`src/rtl/board_level_frame_packer_if.sv`:
```
// Stream bundle for the frame packer: IN_W-bit framed words in, OUT_W-bit marked symbols out.
// The master side drives words and downstream ready; the slave side is the packer itself.
interface board_level_frame_packer_if #(
  parameter int IN_W  = 8,
  parameter int OUT_W = 6
);
  logic             s_valid;
  logic             s_ready;
  logic [IN_W-1:0]  s_data;
  logic             s_last;
  logic             m_valid;
  logic             m_ready;
  logic [OUT_W-1:0] m_data;
  logic             m_sof;
  logic             m_eof;

  modport master (
    output s_valid, s_data, s_last, m_ready,
    input  s_ready, m_valid, m_data, m_sof, m_eof
  );

  modport slave (
    input  s_valid, s_data, s_last, m_ready,
    output s_ready, m_valid, m_data, m_sof, m_eof
  );
endinterface

```
`src/rtl/board_level_frame_packer.sv`:
```
// Framing and width conversion for the board-level serial link: SOF marker, MSB-first
// repacked payload, optional CRC-8/MAXIM trailer, zero-padded last symbol, EOF marker.
module board_level_frame_packer #(
  parameter int IN_W      = 8,
  parameter int OUT_W     = 6,
  parameter int CRC_EN    = 1,
  parameter int MAX_WORDS = 1024
) (
  input  logic                      clk,
  input  logic                      rst_n,
  board_level_frame_packer_if.slave bus,
  output logic                      frame_err,
  output logic                      busy
);
  localparam int BYTE_W = (IN_W > 8) ? IN_W : 8;
  localparam int ACC_W  = 2 * OUT_W - 1 + BYTE_W;
  localparam int CNT_W  = $clog2(ACC_W + 1);
  localparam int WC_W   = $clog2(MAX_WORDS + 1);

  localparam logic [CNT_W-1:0] OUT_C   = CNT_W'(OUT_W);
  localparam logic [CNT_W-1:0] OUT2_C  = CNT_W'(2 * OUT_W);
  localparam logic [CNT_W-1:0] IN_C    = CNT_W'(IN_W);
  localparam logic [CNT_W-1:0] BYTE_C  = CNT_W'(8);
  localparam logic [WC_W-1:0]  WC_LAST = WC_W'(MAX_WORDS - 1);

  if ((CRC_EN != 0 && (IN_W % 8) != 0) || IN_W < 1 || IN_W > 16 ||
      OUT_W < 1 || OUT_W > 16 || MAX_WORDS < 1) begin : g_bad_cfg
    $error("board_level_frame_packer: illegal parameter combination");
  end

  typedef enum logic [2:0] {IDLE, SOF, DATA, CRC, PAD, EOF} state_t;

  state_t           state, state_next;
  logic [ACC_W-1:0] acc, acc_next, acc_after, ins;
  logic [CNT_W-1:0] cnt, cnt_next, cnt_after, ins_len;
  logic [WC_W-1:0]  wcnt, wcnt_next;
  logic [7:0]       crc, crc_next;
  logic             frame_err_next;
  logic             m_valid_i;
  logic             pop;
  logic             clear;

  // Reflected CRC-8/MAXIM (poly 0x31, init 0), bytes folded most significant first.
  function automatic logic [7:0] crc_word(input logic [7:0] c, input logic [IN_W-1:0] w);
    logic [15:0] wx;
    logic [7:0]  r;
    wx = 16'(w);
    r  = c;
    for (int b = IN_W / 8 - 1; b >= 0; b--) begin
      r = r ^ wx[b*8 +: 8];
      for (int i = 0; i < 8; i++) r = r[0] ? ((r >> 1) ^ 8'h8C) : (r >> 1);
    end
    return r;
  endfunction

  // Beat presentation is a pure function of registered state so nothing from s_* leaks out.
  always_comb begin
    case (state)
      SOF, EOF:  m_valid_i = 1'b1;
      DATA, CRC: m_valid_i = (cnt >= OUT_C);
      PAD:       m_valid_i = (cnt != '0);
      default:   m_valid_i = 1'b0;
    endcase
  end

  assign bus.m_valid = m_valid_i;
  assign bus.m_data  = (state inside {DATA, CRC, PAD}) ? acc[ACC_W-1 -: OUT_W] : '0;
  assign bus.m_sof   = (state == SOF);
  assign bus.m_eof   = (state == EOF);
  assign busy        = (state != IDLE);

  always_comb begin
    // NOTE: every variable gets a default before the case so no path leaves one unassigned (no latch).
    state_next     = state;
    wcnt_next      = wcnt;
    crc_next       = crc;
    frame_err_next = frame_err;
    bus.s_ready    = 1'b0;
    pop            = m_valid_i && bus.m_ready && (state inside {DATA, CRC, PAD});
    ins            = '0;
    ins_len        = '0;
    clear          = 1'b0;

    case (state)
      IDLE: if (bus.s_valid) begin
        state_next     = SOF;
        clear          = 1'b1;
        wcnt_next      = '0;
        crc_next       = '0;
        frame_err_next = 1'b0;
      end
      SOF: if (bus.m_ready) state_next = DATA;
      DATA: begin
        bus.s_ready = (cnt < OUT_C) || ((cnt < OUT2_C) && bus.m_ready);
        if (bus.s_valid && bus.s_ready) begin
          ins       = ACC_W'(bus.s_data) << (ACC_W - IN_W);
          ins_len   = IN_C;
          wcnt_next = wcnt + WC_W'(1);
          if (CRC_EN != 0) crc_next = crc_word(crc, bus.s_data);
          if (bus.s_last || wcnt == WC_LAST) begin
            state_next = (CRC_EN != 0) ? CRC : PAD;
            if (!bus.s_last) frame_err_next = 1'b1;
          end
        end
      end
      CRC: if (cnt < OUT_C) begin
        ins        = ACC_W'(crc) << (ACC_W - 8);
        ins_len    = BYTE_C;
        state_next = PAD;
      end
      PAD:     if (cnt == '0) state_next = EOF;
      EOF:     if (bus.m_ready) state_next = IDLE;
      default: state_next = IDLE;
    endcase

    // Pop first, then drop new bits in directly behind whatever remains; a partial
    // final symbol in PAD is flushed whole because the bits below cnt are always zero.
    cnt_after = pop ? ((cnt >= OUT_C) ? cnt - OUT_C : '0) : cnt;
    acc_after = pop ? (acc << OUT_W) : acc;
    acc_next  = clear ? '0 : (acc_after | (ins >> cnt_after));
    cnt_next  = clear ? '0 : (cnt_after + ins_len);
  end

  always_ff @(posedge clk or negedge rst_n) begin
    // NOTE: sequential state uses non-blocking assignments so all registers update together.
    if (!rst_n) begin
      state     <= IDLE;
      acc       <= '0;
      cnt       <= '0;
      wcnt      <= '0;
      crc       <= '0;
      frame_err <= 1'b0;
    end else begin
      state     <= state_next;
      acc       <= acc_next;
      cnt       <= cnt_next;
      wcnt      <= wcnt_next;
      crc       <= crc_next;
      frame_err <= frame_err_next;
    end
  end
endmodule

```
`src/flat_wrapper.sv`:
```
// flat-port wrapper written by rule: the top's interface ports become plain ports
module board_level_frame_packer_flat 
#(
  parameter int IN_W      = 8,
  parameter int OUT_W     = 6,
  parameter int CRC_EN    = 1,
  parameter int MAX_WORDS = 1024
)
  (clk, rst_n, frame_err, busy, bus_s_valid, bus_s_data, bus_s_last, bus_m_ready, bus_s_ready, bus_m_valid, bus_m_data, bus_m_sof, bus_m_eof);
  board_level_frame_packer_if #(.IN_W(IN_W), .OUT_W(OUT_W)) bus_i ();
  input  logic clk;
  input  logic rst_n;
  output logic frame_err;
  output logic busy;
  input wire logic [$bits(bus_i.s_valid)-1:0] bus_s_valid;
  input wire logic [$bits(bus_i.s_data)-1:0] bus_s_data;
  input wire logic [$bits(bus_i.s_last)-1:0] bus_s_last;
  input wire logic [$bits(bus_i.m_ready)-1:0] bus_m_ready;
  output wire logic [$bits(bus_i.s_ready)-1:0] bus_s_ready;
  output wire logic [$bits(bus_i.m_valid)-1:0] bus_m_valid;
  output wire logic [$bits(bus_i.m_data)-1:0] bus_m_data;
  output wire logic [$bits(bus_i.m_sof)-1:0] bus_m_sof;
  output wire logic [$bits(bus_i.m_eof)-1:0] bus_m_eof;
  assign bus_i.s_valid = bus_s_valid;
  assign bus_i.s_data = bus_s_data;
  assign bus_i.s_last = bus_s_last;
  assign bus_i.m_ready = bus_m_ready;
  assign bus_s_ready = bus_i.s_ready;
  assign bus_m_valid = bus_i.m_valid;
  assign bus_m_data = bus_i.m_data;
  assign bus_m_sof = bus_i.m_sof;
  assign bus_m_eof = bus_i.m_eof;
  board_level_frame_packer #(.IN_W(IN_W), .OUT_W(OUT_W), .CRC_EN(CRC_EN), .MAX_WORDS(MAX_WORDS)) u_core (.clk(clk), .rst_n(rst_n), .bus(bus_i), .frame_err(frame_err), .busy(busy));
endmodule
```
`config.mk`:
```
export PLATFORM = ihp-sg13g2
export DESIGN_NAME = board_level_frame_packer_flat
export DESIGN_NICKNAME = d
export VERILOG_FILES = /design/src/rtl/board_level_frame_packer_if.sv /design/src/rtl/board_level_frame_packer.sv /design/src/flat_wrapper.sv
export SDC_FILE = /design/constraint.sdc
export NUM_CORES = 1
export LEC_CHECK = 0
export ABC_AREA = 1
export BUFFER_PORTS_ARGS = -buffer_cell sg13g2_buf_2
export CORE_UTILIZATION = 54
export CTS_CLUSTER_DIAMETER = 30
export DETAILED_ROUTE_END_ITERATION = 6
export GPL_TIMING_DRIVEN = 0
export PLACE_DENSITY = 0.85
export SKIP_CTS_REPAIR_TIMING = 1
export SYNTH_ARGS = -nofsm -noshare
export SYNTH_HDL_FRONTEND = slang
export SYNTH_SLANG_ARGS = --single-unit
```
`constraint.sdc`:
```
create_clock -name clk -period 1.35 [get_ports clk]
set_clock_uncertainty 0.1 [all_clocks]
set_input_delay 0.0675 -clock clk [delete_from_list [all_inputs] [get_ports clk]]
set_output_delay 0.0675 -clock clk [all_outputs]
set_load 0.1 [all_outputs]
```
After elaboration in Yosys (flattened, before gate mapping) --
Cells that the tools add are included.
Operators by class: add/subtract/negate cells 3, $lt $le $gt $ge 3, eq/ne operators 14, shift operators 1, multiplexer cells 43, bitwise operators 10, reduce and logical (&&, ||, !) cells 17
Operator list (number):
- $mux W8 | 10
- $mux W19 | 4
- $pmux W19 S2 | 1
- $not A2 Y3 | 8
- $mux W11 | 2
- $pmux W11 S2 | 1
- $mux W3 | 7
- $or A19 B19 Y19 | 1
- $shr A19 B5 Y19 | 1
- $pmux W3 S6 | 1
- $ne A2 B2 Y1 const B | 8
- $pmux W8 S2 | 1
- $mux W5 | 3
- $add A11 B1 Y11 const B | 1
- $eq A11 B10 Y1 const B | 1
- $mux W4 | 2
- $pmux W4 S2 | 1
- $xor A8 B8 Y8 | 1
- $mux W1 | 7
- $reduce_and A7 Y1 | 1
- $eq A3 B2 Y1 const B | 2
- $eq A3 B3 Y1 const B | 2
- $mux W6 | 1
- $reduce_bool A3 Y1 | 2
- 17 further kinds | 22
Word-level totals: bits in registers 47, input bits 13, output and inout bits 12, word-level logic and storage cells 97

Logic depth before layout (Yosys ltp) --
Gate-level depths: netlist of the first run.
depth in word-level cells 19, gate-level depth with buffers 15, gate-level depth less buffers 15

Least setup slack after synthesis of the first run --
Ideal clock, no wire load.
path type flip-flop to flip-flop, start register u_core.state[1], end register u_core.acc[10], library setup time 0.120 ns, data arrival time 1.601 ns, data required time 1.130 ns, setup slack -0.471 ns, cell stages (with the launch flop) 15, buffers on the path 1, clock period less this slack 1.821 ns, cell sequence dfrbpq_1 > inv_4 > nor2_2 > inv_2 > nor2_2 > inv_2 > a21oi_2 > nand2_2 > buf_4 > o21ai_1 > nand3_1 > nand3_1 > nand3_1 > nor2b_1 > nor2_1
On the way: word-level cells in the longest chain between the ends 9, elaborated cells between the ends (all ways) 19, classes of those cells eq/ne (5); shift (1); mux (6); bitwise (1); reduce/logical (6)
Ends and longest elaborated chain:
- start: declaration | line board_level_frame_packer.sv:33 | state_t state, state_next;
- start signal: assignment | line board_level_frame_packer.sv:134 | state <= state_next;
- $eq A3 B2 Y1, or another cell as far along | line board_level_frame_packer.sv:58, board_level_frame_packer.sv:79, board_level_frame_packer.sv:84
- $reduce_or A2 Y1 | line board_level_frame_packer.sv:58 | case (state)
- $pmux W1 S3 | line board_level_frame_packer.sv:58
- $logic_and A1 B1 Y1 (2 in a row) | line board_level_frame_packer.sv:79 | pop = m_valid_i && bus.m_ready && (state inside {DATA, CRC, PAD});
- $mux W5 | line board_level_frame_packer.sv:118 | cnt_after = pop ? ((cnt >= OUT_C) ? cnt - OUT_C : '0) : cnt;
- $shr A19 B5 Y19 | line board_level_frame_packer.sv:120 | acc_next = clear ? '0 : (acc_after | (ins >> cnt_after));
- $or A19 B19 Y19 | line board_level_frame_packer.sv:120
- $mux W19 (*) | line board_level_frame_packer.sv:120
- net u_core.acc_next[10] | line board_level_frame_packer.sv:34 | logic [ACC_W-1:0] acc, acc_next, acc_after, ins;
- end signal: assignment | line board_level_frame_packer.sv:135 | acc <= acc_next;
- end: declaration | line board_level_frame_packer.sv:34
The timed path passes the listed nets; every way through them passes the cells marked *. A chain may end at the register's enable or synchronous reset.

Worst setup path in the final report of the first run --
start register u_core.state[1], end register u_core.acc[11]
Same word-level chain as after synthesis.

==> run summary, run 1 <==
Status: complete, but fails checks
Violated checks: negative setup slack
Synthesized area per cell: 14.0 sq um
Setup ws final: -480 ps
Antenna diodes: 0
CP cell instances: inv_4 > nor2_2 > inv_2 > nor2_2 > inv_2 > a21oi_2 > nand2_2 > buf_8 > buf_16 > o21ai_1 > buf_1 > nand2_2 > nand3_1 > nand3_1 > nor2b_1 > nor2b_1
I/O pins: 25
Synth Register Bits: 47
Slew Limit Fails: 0
DP Wirelength: 7650 um
Clock sinks: 47
Setup CP Type: reg2reg
CTS tree: done
Grt ovf: 0
Clock latency on the worst-skew pair: 240 ps
Crit path max fanout: 5
Placer Congestion: 0.495
Share of cells above drive strength 1: 0.324
Net count after synthesis: 378
Num CTS Buffers: 9
Max_slew headroom: 0.895
Critical Path AT: 1840 ps
IO Port Bufs: 24
Synth warnings: 1
Post-layout min period: 1830 ps
Largest net degree at the start of global routing: 9
Htree depth: 3
Max-fanout violation count: 0
First drt pass iteration count: 4
Drc violations: 0
Die height: 132 um
N_taps: 0
Antenna violations before repair: 0
Die Width: 132 um
Vias in the first global route: 2,639
GRT Total Usage: 0.0790
Synthesis-to-finish area growth: 36.3%
Hold Violations, Final: 0
Register area share after synthesis: 0.451
Crit-path slowest cell: dfrbpq_2
Cell area power density: 941 nW/um^2
Die ar.: 17,500 sq um
Crit path required time: 1360 ps
Mapped cell area: 5100 sq um
Startpoint type of the worst setup path: flop
Antenna viol nets, final: 0
Filler instances: 340
Initial Util: 0.557
First-pass GRT wire length: 15,900 um
Routed Wire Length: 12,900 um
Maximum operating frequency: 546 MHz
Reg clk slew, reported paths: 50 ps
Worst slew pin tran: 263 ps
Initial DRC count: 315
Peak VDD IR: 19.7 mV
Root Driver: buf_4
FP Rows: 25
CP peak stage delay: 210 ps
Cells after Synth: 365
Final setup viols: 48
Final Cycle Share: 1.36
Clock Tree Buf Depth: 2
Crit end category: flop
DR WL/cell: 26.5 um
Nets: 495
Pleak: 207 nW
Final Power: 6.55 mW
Count of cell types in the netlist: 27
Fin util: 0.759
Unrepaired setup endpoints after global routing: yes
Core Footprint: 9160 sq um
Max-Cap Viols: 0
Vias: 3,195
DR vias/cell: 6.56
Hold Path Class: in2async
kinds of logic after synthesis:
logic type	count (synthesis)	synth area share
buf+inv	48	0.0683
flops	47	0.451
compound gates	59	0.110
simple gates	191	0.314
xor+xnor	20	0.0569
cell type report:
class	instances	area (sq um)	share of cell area
multi-input cells	270	2700	0.389
inverters	36	232	0.0334
clock inverters	1	5.44	0.000782
plain buffers	12	256	0.0368
clock buffers	15	174	0.0250
flip-flops and latches	47	2320	0.333
repair buffers	106	1270	0.183
routing by layer:
metal	GRT usage	vias up	wire length, um
Metal5	0	-	7
Metal3	0.114	244	4840
Metal4	0.00215	2	1460
Metal2	0.213	1465	6600
Metal1	-	1484	-
cell usage in the layout, fill, tap and decap left out, types with 9 or more instances in the layout:
cell type  instances
a21oi_1           21
buf_1             65
buf_2             24
buf_4             19
buf_8             17
dfrbpq_1          40
inv_1             27
nand2_1           42
nand2_2           30
nand3_1           39
nor2_1            25
nor2_2            21
nor2b_1            9
nor3_2            12
o21ai_1           26
xnor2_1           17
flip-flops by register name, summed over array words and instances, names as in the netlist:
| register | flops |
|---|---|
| u_core.acc | 19 |
| u_core.cnt | 5 |
| u_core.crc | 8 |
| u_core.frame_err | 1 |
| u_core.state | 3 |
| u_core.wcnt | 11 |
power breakdown:
part           total (mW)  internal, mW  switching, mW
logic                3.35          1.39           1.96
clock network       0.619         0.297          0.321
registers            2.58          2.42          0.165
total                6.55          4.10           2.45
Yosys cell counts (all sizes together):
cell type	count	area, sq um
a21o	3	38.1
a21oi	27	250
a221oi	1	14.5
a22oi	2	21.7
and2	1	9.07
and3	3	38.1
buf	12	142
dfrbpq	47	2300
inv	36	207
nand2	72	548
nand3	39	354
nand4	4	43.5
nor2	46	359
nor2b	13	118
nor3	13	132
o21ai	26	236
xnor2	17	247
xor2	3	43.5
worst paths after layout:
kind | from | to | slack, ps | depth (start not counted)
setup / recovery | u_core.state[1]$_DFFE_PN0P_ | u_core.acc[11]$_DFF_PN0_ | -480 | 16
max in group asynchronous | rst_n | u_core.wcnt[2]$_DFFE_PN0P_ | 760 | 3
hold reg to reg | u_core.acc[1]$_DFF_PN0_ | u_core.acc[1]$_DFF_PN0_ | 190 | 1
min in group clk | bus_s_valid | u_core.crc[4]$_DFFE_PN0P_ | 60 | 4
hold / removal | rst_n | u_core.acc[4]$_DFF_PN0_ | 50 | 2
setup reg to reg | u_core.state[1]$_DFFE_PN0P_ | u_core.acc[11]$_DFF_PN0_ | -480 | 16
per-stage QoR:
stage	hold WS, ps	cell area [sq um]	setup WS, ps	std cells	setup TNS, ps
final	52.1	6960	-480	487	-11110
after global routing	49.8	6960	-542	487	-14820
after CTS	-42.5	5710	-579	430	-15750
after detailed placement	175	5530	-548	414	-14710
after global placement	176	5350	-306	389	-6150
after floorplan	64.5	5130	-464	365	-8600
critical path: cells and delay by family, from the launching register on:
family | cells | cell delay, ps
AOI/OAI and AO/OA | 2 | 270
and+or+nand+nor | 8 | 670
buffers and inverters | 6 | 460
DFF | 1 | 210
Note: power is estimated with default switching activity, not from simulation.
==> run 2, diff against run 1 <==
- CELL_PAD_IN_SITES_DETAIL_PLACEMENT: unset -> 2
- CELL_PAD_IN_SITES_GLOBAL_PLACEMENT: unset -> 2
- CORE_UTILIZATION: 54 -> 35
==> run summary, run 2 (same netlist as run 1, synthesis figures left out) <==
Die ar.: 24,300 sq um (was 17,500 sq um)
Antenna violations before repair: 0 (unchanged)
Clock sinks: 47 (unchanged)
Core Footprint: 14,100 sq um (was 9160 sq um)
Final Cycle Share: 1.43 (was 1.36)
Maximum operating frequency: 518 MHz (was 546 MHz)
Max-fanout violation count: 0 (unchanged)
Nets: 517 (was 495)
Vias in the first global route: 2,784 (was 2,639)
Placer Congestion: 0.454 (was 0.495)
Final Power: 7.06 mW (was 6.55 mW)
I/O pins: 25 (unchanged)
Final setup viols: 49 (was 48)
Htree depth: 3 (unchanged)
Reg clk slew, reported paths: 60 ps (was 50 ps)
First-pass GRT wire length: 18,800 um (was 15,900 um)
Setup ws final: -580 ps (was -480 ps)
First drt pass iteration count: 4 (unchanged)
Initial DRC count: 210 (was 315)
Antenna viol nets, final: 0 (unchanged)
FP Rows: 31 (was 25)
Clock latency on the worst-skew pair: 250 ps (was 240 ps)
Max_slew headroom: 0.896 (was 0.895)
Routed Wire Length: 17,600 um (was 12,900 um)
Die height: 156 um (was 132 um)
Most frequent cells in the layout: buf_1, nand2_1, nand3_1, dfrbpq_1, nand2_2 (was buf_1, nand2_1, dfrbpq_1)
Drc violations: 0 (unchanged)
Status: complete, but fails checks (unchanged)
Fin area: 7330 sq um (was 6960 sq um)
Largest net degree at the start of global routing: 9 (unchanged)
Share of cells above drive strength 1: 0.340 (was 0.324)
Antenna diodes: 0 (unchanged)
DR vias/cell: 6.40 (was 6.56)
Post-layout min period: 1930 ps (was 1830 ps)
Grt ovf: 0 (unchanged)
Most common cell after layout, fill and taps aside: buf_1 (unchanged)
CTS tree: done (unchanged)
DP Cell Count: 412 (was 414)
DR WL/cell: 34.6 um (was 26.5 um)
Unrepaired setup endpoints after global routing: yes (unchanged)
Root Driver: buf_4 (unchanged)
N_taps: 0 (unchanged)
Peak VDD IR: 12.6 mV (was 19.7 mV)
Initial Util: 0.362 (was 0.557)
Setup Total Neg Slack: -15,590 ps (was -11,110 ps)
Cell area power density: 963 nW/um^2 (was 941 nW/um^2)
Max-Cap Viols: 0 (unchanged)
Slew Limit Fails: 0 (unchanged)
Num CTS Buffers: 9 (unchanged)
GRT Total Usage: 0.0680 (was 0.0790)
Critical Path AT: 1940 ps (was 1840 ps)
Violated checks: negative setup slack (unchanged)
Top Registers: u_core.acc (19), u_core.wcnt (11), u_core.crc (8) (unchanged)
Post-route insts no fill: 509 (was 487)
Hold Path Class: in2reg (was in2async)
Crit path required time: 1360 ps (about the same)
Worst slew pin tran: 261 ps (was 263 ps)
Crit path max fanout: 6 (was 5)
Die Width: 156 um (was 132 um)
Startpoint type of the worst setup path: flop (unchanged)
DP Wirelength: 9310 um (was 7650 um)
IO Port Bufs: 24 (unchanged)
Vias: 3,256 (was 3,195)
Pleak: 473 nW (was 207 nW)
Crit end category: flop (unchanged)
Synthesis-to-finish area growth: 43.5% (was 36.3%)
Setup CP Type: reg2reg (unchanged)
DP Area: 5510 sq um (was 5530 sq um)
Clock Tree Buf Depth: 2 (unchanged)
Max FFs per register: 19 (unchanged)
Largest reg by FF count: u_core.acc (unchanged)
Hold Violations, Final: 0 (unchanged)
run 2: power breakdown:
group	switching [mW]	internal, mW
registers	0.179	2.42
logic	2.20	1.58
clock network	0.379	0.299
run 2: critical path, cell delays in order, from the launching register on:
cell and delay (ps):
dfrbpq_2 210, inv_4 40, nor2_2 80, inv_2 60, nor2_2 110, inv_2 80, a21oi_2 130, nand2_2 100
buf_1 110, o21ai_1 190, nand3_1 180, nand3_1 120, nand3_1 110, nor2b_1 100, nor2b_1 70
run 2: layout make-up:
type | instances | area [sq um]
Clock buffer | 15 | 174
Clock inverter | 1 | 5.44
Buffer | 12 | 312
Sequential cell | 47 | 2320
Timing Repair Buffer | 128 | 1560
Multi-Input combinational cell | 270 | 2720
Fill cell | 892 | 6790
Inverter | 36 | 238
run 2: path summary, 6_finish.rpt:
check / from / to / slack (ps) / depth (start not counted)
worst max-delay path: u_core.state[1]$_DFFE_PN0P_ / u_core.acc[11]$_DFF_PN0_ / -580 / 14
worst min-delay path: bus_s_valid / u_core.cnt[3]$_DFF_PN0_ / 80 / 3
worst max register to register: u_core.state[1]$_DFFE_PN0P_ / u_core.acc[11]$_DFF_PN0_ / -580 / 14
worst min register to register: u_core.acc[1]$_DFF_PN0_ / u_core.acc[1]$_DFF_PN0_ / 200 / 1
max in group asynchronous: rst_n / u_core.state[0]$_DFFE_PN0P_ / 620 / 3
min in group asynchronous: rst_n / u_core.acc[14]$_DFF_PN0_ / 130 / 2
run 2: through the flow:
step	hold WS (ps)	worst slack, ps	utilization
4_1_cts	-41.7	-698	0.403
2_1_floorplan	64.5	-464	-
3_5_place_dp	174	-672	0.391
3_3_place_gp	173	-397	0.379
6_report	78.5	-580	0.519
5_1_grt	83.6	-755	0.519
run 2: metal layers:
metal | wire length (um) | track usage
Metal2 | 10300 | 0.177
Metal3 | 6550 | 0.103
Metal4 | 793 | 0
Metal5 | 0 | 0
